File: config.mk
export PLATFORM = ihp-sg13g2
export DESIGN_NAME = a2d_spi_resp
export DESIGN_NICKNAME = d
export VERILOG_FILES = /design/src/rtl/a2d_spi_resp.sv
export SDC_FILE = /design/constraint.sdc
export NUM_CORES = 1
export LEC_CHECK = 0
export BUFFER_PORTS_ARGS = -buffer_cell sg13g2_buf_2
export CORE_ASPECT_RATIO = 1.4
export CORE_MARGIN = 20
export CORE_UTILIZATION = 53
export CTS_BUF_LIST = sg13g2_buf_16
export CTS_CLUSTER_SIZE = 6
export DETAILED_ROUTE_END_ITERATION = 12
export PLACE_DENSITY_LB_ADDON = 0.2
export SETUP_SLACK_MARGIN = 0.2
export SLEW_MARGIN = 20
export SYNTH_ARGS = -nofsm -noshare
export SYNTH_HDL_FRONTEND = slang
export SYNTH_SLANG_ARGS = --single-unit
File: constraint.sdc
create_clock -name clk -period 1.6 [get_ports clk]
set_clock_uncertainty 0.15 [all_clocks]
set_input_delay 0.08 -clock clk [delete_from_list [all_inputs] [get_ports clk]]
set_output_delay 0.08 -clock clk [all_outputs]
set_load 0.1 [all_outputs]
File: src/rtl/a2d_spi_resp.sv
// a2d_spi_resp
//   SPI responder standing in for an 8-channel, 12-bit A2D converter.
//   Each 16-bit command frame names a channel in bits [13:11]. The reply
//   shifted out on MISO during a frame is the value of the channel named
//   by the previous complete frame, as {4'h0, value[11:0]}, MSB first.
//
// Ports
//   clk        system clock
//   rst        synchronous active-high reset
//   SS_n       slave select from master, active low (asynchronous to clk)
//   SCLK       serial clock from master, idles high (asynchronous to clk)
//   MOSI       master data, captured on SCLK rise
//   chan_vals  channel n value at [12n+11:12n]
//   MISO       responder data, advances after each SCLK fall
//   cmd_vld    one-clk pulse when a complete 16-bit frame ends
//   cmd_chnl   channel decoded from the last complete frame
//   frm_err    one-clk pulse when SS_n rises before 16 SCLK rises
module a2d_spi_resp #(
  parameter int SYNC_STAGES = 2
) (
  input  logic        clk,
  input  logic        rst,
  input  logic        SS_n,
  input  logic        SCLK,
  input  logic        MOSI,
  input  logic [95:0] chan_vals,
  output logic        MISO,
  output logic        cmd_vld,
  output logic [2:0]  cmd_chnl,
  output logic        frm_err
);

  typedef enum logic [1:0] {IDLE, PORCH, SHIFT} state_t;

  // Pin bundle ordering: {SS_n, SCLK, MOSI}. Idle levels: SS_n/SCLK high.
  localparam logic [2:0] PIN_RST = 3'b110;
  // Clocks until the edge flop reflects the real pin level after reset.
  localparam logic [2:0] HOLD    = 3'(SYNC_STAGES + 1);

  logic [2:0]  sync_q [SYNC_STAGES];
  logic [2:0]  pin_s;
  logic [2:0]  d1_q;
  logic        ss_fall_q, ss_rise_q, sclk_fall_q, sclk_rise_q, mosi_q;
  logic [2:0]  hold_q;
  logic        armed_q;

  state_t      state_q, state_d;
  logic [4:0]  bit_cnt_q, bit_cnt_d;
  logic [15:0] rx_q, rx_d;
  logic [15:0] tx_q, tx_d;
  logic [2:0]  sel_q, sel_d;
  logic        vld_q, vld_d;
  logic        err_q, err_d;

  logic [11:0] chan_arr [8];

  // Input synchronizers, one stage per generate iteration.
  for (genvar gi = 0; gi < SYNC_STAGES; gi++) begin : g_sync
    always_ff @(posedge clk) begin
      if (rst) begin
        sync_q[gi] <= PIN_RST;
      end else if (gi == 0) begin
        sync_q[gi] <= {SS_n, SCLK, MOSI};
      end else begin
        sync_q[gi] <= sync_q[(gi == 0) ? 0 : gi - 1];
      end
    end
  end

  assign pin_s = sync_q[SYNC_STAGES-1];

  for (genvar gi = 0; gi < 8; gi++) begin : g_chan
    assign chan_arr[gi] = chan_vals[12*gi +: 12];
  end

  // Edge flop plus registered edge pulses. MOSI is delayed alongside so
  // the captured bit lines up with the SCLK rise pulse.
  always_ff @(posedge clk) begin
    if (rst) begin
      d1_q        <= PIN_RST;
      ss_fall_q   <= 1'b0;
      ss_rise_q   <= 1'b0;
      sclk_fall_q <= 1'b0;
      sclk_rise_q <= 1'b0;
      mosi_q      <= 1'b0;
    end else begin
      d1_q        <= pin_s;
      ss_fall_q   <=  d1_q[2] & ~pin_s[2];
      ss_rise_q   <= ~d1_q[2] &  pin_s[2];
      sclk_fall_q <=  d1_q[1] & ~pin_s[1];
      sclk_rise_q <= ~d1_q[1] &  pin_s[1];
      mosi_q      <= pin_s[0];
    end
  end

  // After a reset the synchronizers start at idle levels while the pin may
  // still be low mid-frame; that apparent SS_n fall must not open a frame.
  // Frames are accepted only once SS_n has really been seen high.
  always_ff @(posedge clk) begin
    if (rst) begin
      hold_q  <= '0;
      armed_q <= 1'b0;
    end else begin
      if (hold_q != HOLD) hold_q <= hold_q + 3'd1;
      if (hold_q == HOLD && d1_q[2]) armed_q <= 1'b1;
    end
  end

  always_comb begin
    state_d   = state_q;
    bit_cnt_d = bit_cnt_q;
    rx_d      = rx_q;
    tx_d      = tx_q;
    sel_d     = sel_q;
    vld_d     = 1'b0;
    err_d     = 1'b0;
    if (state_q != IDLE && ss_rise_q) begin
      if (bit_cnt_q == 5'd16) begin
        vld_d = 1'b1;
        sel_d = rx_q[13:11];
      end else begin
        err_d = 1'b1;
      end
      state_d = IDLE;
    end else begin
      case (state_q)
        IDLE: begin
          if (ss_fall_q && armed_q) begin
            tx_d      = {4'h0, chan_arr[sel_q]};
            bit_cnt_d = '0;
            state_d   = PORCH;
          end
        end
        PORCH, SHIFT: begin
          if (sclk_rise_q) begin
            rx_d = {rx_q[14:0], mosi_q};
            // Saturate so an over-long frame still counts as complete.
            if (bit_cnt_q != 5'd16) bit_cnt_d = bit_cnt_q + 5'd1;
          end
          if (sclk_fall_q) begin
            // The first fall after SS_n only ends the porch; MISO already
            // holds bit 15 at that point.
            if (state_q == PORCH) state_d = SHIFT;
            else                  tx_d    = {tx_q[14:0], 1'b0};
          end
        end
        default: state_d = IDLE;
      endcase
    end
  end

  always_ff @(posedge clk) begin
    if (rst) begin
      state_q   <= IDLE;
      bit_cnt_q <= '0;
      rx_q      <= '0;
      tx_q      <= '0;
      sel_q     <= '0;
      vld_q     <= 1'b0;
      err_q     <= 1'b0;
    end else begin
      state_q   <= state_d;
      bit_cnt_q <= bit_cnt_d;
      rx_q      <= rx_d;
      tx_q      <= tx_d;
      sel_q     <= sel_d;
      vld_q     <= vld_d;
      err_q     <= err_d;
    end
  end

  assign MISO     = tx_q[15];
  assign cmd_vld  = vld_q;
  assign frm_err  = err_q;
  assign cmd_chnl = sel_q;

endmodule

==> metrics.yaml, run 1 <==
global_routing:
  grt_use_total_pct: 8.94
  antenna_found_initial: 0
  grt_pass1_vias: 3222
  overflow: 0
  grt_start_max_net_pins: 17
  grt_pass1_wl_um: 21500
route:
  vias_per_cell: 5.62
  drc: 0
  antenna_left: 0
  routed_wl_um: 14300
  dr_total_vias: 3442
  drt-initial-drc-count: 193
  dr.pass1.iters: 4
  routedWlPerCell_um: 23.3
clocking:
  cts-buffers-inserted: 17
  clock_latency_ns: 0.21
  cts_root_buffer: "buf_16"
  cts_tree: "built"
  htreeDepth: 4
  clock_path_buffers: 2
  cts_sinks: 59
  clk_pin_slew_worst_paths_ns: 0.02
die:
  initial_utilization_pct: 56.0
  tap_cells: 0
  die_w_um: 131
  io_pins: 107
  die_h_um: 167
  core_area_um2: 10900
  num_rows: 32
  die-area_um2: 21800
worst_setup_path:
  cp_top_family: "simple AND/OR/NAND/NOR gates"
  startpoint_type: "flop"
  path_cells: "buf_2, nand3b_1, a21oi_2, and2_2, buf_4, nand3_1, o21ai_1"
  critPathArrivalTime_ns: 1.25
  crit_slowest_cell: "dfrbpq_2"
  cp_max_fo: 8
  endpoint_kind: "flop"
  critical_path_buf_inv_count: 2
  worstSetupPathType: "reg -> reg"
  cp_slowest_stage_delay_ns: 0.22
  cp.required_ns: 1.52
power:
  power.static_leakage_uw: 0.207
  power.density_nw_per_um2: 510
  vdd_drop_max_uv: 23500
place:
  io_buffers: 106
  place_ws_ns: 0.190
  dp_hpwl_um: 11500
  dp_cells: 575
  routabilityCongestion: 0.639
job:
  drv_cap: 0
yosys:
  synth-seq-cells: 59
  ys.flop_type: "dfrbpq_1"
  ys_warn_count: 1
  syn-instance-count: 402
  synth_area_um2: 6110
  ys_types: 29
  ys_seq_area_share_pct: 47.3
  postSynthAreaPerCell_um2: 15.2
sta:
  finalCriticalPeriod_ns: 1.33
  setup_viol: 0
  slew_viol_final: 0
  hold_viol: 0
  rsz0062_at_grt: "false"
  setup_tns_ns: 0
  tightest_slew_ns: 0.326
  setup_ws_ns: 0.271
  finalCritPeriodShare_pct: 83.1
  fmax_ghz: 0.752
  slew_headroom_pct: 87.0
  drv_fanout: 1
outcome:
  violations: "fanout limit"
  outcome: "finished with violations"
final_layout:
  area_delta_synth_final_pct: 38.7
  nNetsFinal: 701
  num_antenna_cells: 0
  stdcell_count: 613
  final_cell_mix: "buf_2 (110), tiehi (59), dfrbpq_1 (57)"
  drive_above_1_share_pct: 22.5
  final_common_cell: "buf_2"
min_path:
  hold_class: "in -> reg"
==> worst register-to-register path: stages, from the launching register on <==
cell	delay, ns
dfrbpq_2	0.22
buf_2	0.13
nand3b_1	0.11
a21oi_2	0.11
and2_2	0.14
buf_4	0.11
nand3_1	0.10
o21ai_1	0.12
==> report_power, final <==
part / internal [uW] / switching, uW
clock: 1560 / 573
combinational: 105 / 73.6
sequential: 2000 / 7.42
==> cell type report <==
cell class	instances	area, um2
inverters	9	49.0
clock buffers	17	771
clock inverters	15	81.6
repair buffers	149	1330
fillers	498	2450
tie cells	59	428
flip-flops and latches	59	2890
multi-input cells	305	2910
==> cell families after synthesis <==
family	share of synthesized area [%]
other cells	0.119
xor+xnor	0.951
mux	3.89
compound gates	17.2
flops	47.3
simple gates	25.5
buf+inv	4.99
==> path summary, 6_finish.rpt <==
check	from	to	slack (ns)	cells after the start
min	chan_vals[1]	tx_q[1]	0.04	5
max	state_q[1]	tx_q[4]	0.27	7
min reg2reg	sync_q[1][0]	d1_q[0]	0.12	1
max reg2reg	state_q[1]	tx_q[4]	0.27	7
==> sequential cells by signal, summed over array words and instances (netlist names) <==
| signal | count |
|---|---|
| armed_q | 1 |
| bit_cnt_q | 5 |
| cmd_chnl | 3 |
| cmd_vld | 1 |
| d1_q | 3 |
| frm_err | 1 |
| hold_q | 3 |
| rx_q | 14 |
| sclk_fall_q | 1 |
| sclk_rise_q | 1 |
| ss_fall_q | 1 |
| ss_rise_q | 1 |
| state_q | 2 |
| sync_q | 6 |
| tx_q | 16 |
==> stage by stage <==
| stage | utilization, % | hold slack, ns | instance area [um2] | total power (uW) |
|---|---|---|---|---|
| CTS | 77.3 | 0.0310 | 8430 | 4340 |
| detailed placement | 68.8 | 0.0867 | 7510 | 2190 |
| finish | 77.6 | 0.0356 | 8470 | 4320 |
| floorplan | - | 0.0201 | 6530 | 2100 |
| global route | 77.6 | 0.0441 | 8470 | 4420 |
| global placement | 68.8 | 0.0882 | 7510 | 2190 |
==> Yosys cell counts, types with 9 or more instances <==
library cell	n	area, um2
a22oi_1	22	239
dfrbpq_1	59	2890
buf_1	18	131
nor2_1	12	87.1
nand2b_1	54	490
inv_1	9	49.0
a21oi_1	31	281
mux2_1	11	200
nand3_1	30	272
o21ai_1	54	490
nand2_1	48	348
==> per-layer routing <==
| metal | share of wire [%] | vias up | wire (um) | global-route usage, % |
|---|---|---|---|---|
| Metal5 | 0 | - | 0 | 0 |
| Metal4 | 5.7 | 0 | 817 | 0.408 |
| Metal3 | 38 | 119 | 5400 | 11.5 |
| Metal2 | 56 | 1539 | 8040 | 25.8 |
| Metal1 | - | 1784 | - | - |
==> timing repair <==
action,4_1_cts,5_1_grt
endpoints found under the setup margin,11,19
hold buffers,4,0
pin swaps,0,3
setup buffers,0,2
hold endpoints to repair,7,0
cloned,0,0
resized for setup,4,7
(Power assumes the default switching activity.)
==> run 2: changes to the inputs <==
- CORE_UTILIZATION: 53 -> 48
- clock period: 1.6 -> 1.2 ns (I/O delays scaled with it)
==> metrics.yaml, run 2 (synthesis results as in run 1) <==
sta:
  hold_viol: 0  # unchanged
  setup_viol: 6  # +6
  finalCritPeriodShare_pct: 106  # +23 points
  drv_fanout: 1  # unchanged
  slew_headroom_pct: 90.9  # +3.9 points
  tightest_slew_ns: 0.227  # -0.0988 ns
  finalCriticalPeriod_ns: 1.28  # -0.0519 ns
  setup_ws_ns: -0.0771  # -0.348 ns
  rsz0062_at_grt: "true"
  holdWs_ns: 0.0161  # -0.0195 ns
  fmax_ghz: 0.783  # +4.1%
  slew_viol_final: 0  # unchanged
power:
  vdd_drop_max_uv: 6890  # -71%
  power.total_uw: 5800  # +34%
  power.density_nw_per_um2: 619  # +21%
  power.static_leakage_uw: 0.255  # +23%
clocking:
  clock_path_buffers: 2  # unchanged
  cts_sinks: 59  # unchanged
  cts_tree: "built"
  clk_pin_slew_worst_paths_ns: 0.02  # about the same
  cts_root_buffer: "buf_16"
  htreeDepth: 4  # unchanged
  clock_latency_ns: 0.21  # about the same
  cts-buffers-inserted: 17  # unchanged
route:
  dr_total_vias: 3583  # +4.1%
  wl_metal4_um: 958  # +17%
  dr.pass1.iters: 5  # +1
  routed_wl_um: 15500  # +8.4%
  drt-initial-drc-count: 164  # -15%
  wl_metal2_um: 8600  # +6.9%
  drc: 0  # unchanged
  vias_per_cell: 5.44  # -3.2%
  antenna_left: 0  # unchanged
  wl_metal3_um: 5880  # +8.9%
  routedWlPerCell_um: 23.5  # +0.85%
global_routing:
  antenna_found_initial: 0  # unchanged
  grt_use_total_pct: 8.85  # -0.093 points
  grt_pass1_wl_um: 23100  # +7.4%
  overflow: 0  # unchanged
  grt_pass1_vias: 3440  # +6.8%
  grt_start_max_net_pins: 17  # unchanged
worst_setup_path:
  critical_path_buf_inv_count: 2  # unchanged
  critPathArrivalTime_ns: 1.21  # -0.04 ns
  cp_common_cell: "nand3b_1"
  cp_slowest_stage_delay_ns: 0.20  # -0.02 ns
  crit_slowest_cell: "dfrbpq_2"
  cp.required_ns: 1.13  # -0.39 ns
  cp_max_fo: 5  # -3
  endpoint_kind: "flop"
  worstSetupPathType: "reg -> reg"
  path_cells: "nand3b_1, buf_2, nand3b_1, buf_1, nand2_2, or3_1, a21oi_2"
  startpoint_type: "flop"
  cp_top_family: "simple AND/OR/NAND/NOR gates"
outcome:
  outcome: "finished with violations"
  violations: "fanout limit, setup timing"
place:
  place_ws_ns: 0.00969  # -0.180 ns
  post_dp_cell_area_um2: 7760  # +3.3%
  dp_cells: 587  # +2.1%
  routabilityCongestion: 0.486  # -24%
  io_buffers: 106  # unchanged
  dp_hpwl_um: 11500  # +0.48%
die:
  tap_cells: 0  # unchanged
  initial_utilization_pct: 50.0  # -6.0 points
  die-area_um2: 23500  # +7.5%
  die_h_um: 173  # +3.9%
  die_w_um: 135  # +3.5%
  io_pins: 107  # unchanged
  core_area_um2: 12200  # +12%
  num_rows: 34  # +6.3%
final_layout:
  num_antenna_cells: 0  # unchanged
  area_delta_synth_final_pct: 53.5
  drive_above_1_share_pct: 33.5  # +11 points
  top_register: "tx_q"
  reg.largest.list: "tx_q (16), rx_q (14), sync_q (6)"
  final_cell_mix: "buf_2 (122), tiehi (59), nand2b_1 (54), o21ai_1 (54), dfrbpq_1 (48)"
  stdcell_count: 659  # +7.5%
  largest_reg_flops: 16  # unchanged
  final_common_cell: "buf_2"
  nNetsFinal: 747  # +6.6%
  fin_area_um2: 9380  # +11%
job:
  drv_cap: 0  # unchanged
min_path:
  hold_class: "in -> reg"
==> run 2: what timing repair did <==
action / 4_1_cts / 5_1_grt
gates cloned: 0 / 0
pin swaps: 22 / 30
setup buffers: 11 / 15
gates resized for setup: 43 / 24
hold buffers: 14 / 0
hold endpoints to repair: 12 / 0
setup endpoints to repair: 41 / 40
==> run 2: per-stage QoR <==
step	setup TNS, ns	util [%]
global placement	-0.00242	63.5
finish	-0.314	76.8
CTS	0	74.9
global route	-1.59	76.8
detailed placement	0	63.5
floorplan	0	-
==> run 2: per-layer routing <==
layer	GRT usage [%]	vias to the layer above	share of wire (%)
Metal4	0	2	6.2
Metal1	-	1883	-
Metal2	25.1	1577	56
Metal5	0	-	0.13
Metal3	11.7	121	38
==> run 2: tightest hold or removal path: stages <==
cell and delay (ns):
buf_2 0.06, nand2b_1 0.03, nand3_1 0.08, nand4_1 0.06, nand2_1 0.04
==> run 2: report_power, final <==
part | internal, uW | switching [uW]
sequential | 2670 | 8.75
clock | 2080 | 771
combinational | 164 | 108
==> run 2: cell type report <==
type,count,area (um2)
multi-input combinational,305,3120
inverter,9,49.0
clock buffer,17,771
timing repair buffer,195,2020
clock inverter,15,81.6
tie,59,428
fill,523,2840
sequential,59,2910
==> run 2: worst paths after layout <==
kind,start,end,slack [ns],cells after the start
worst max register to register,state_q[1],bit_cnt_q[0],-0.08,7
worst min register to register,sync_q[0][0],sync_q[1][0],0.12,1
worst max-delay path,state_q[1],bit_cnt_q[0],-0.08,7
worst min-delay path,chan_vals[47],tx_q[11],0.02,5
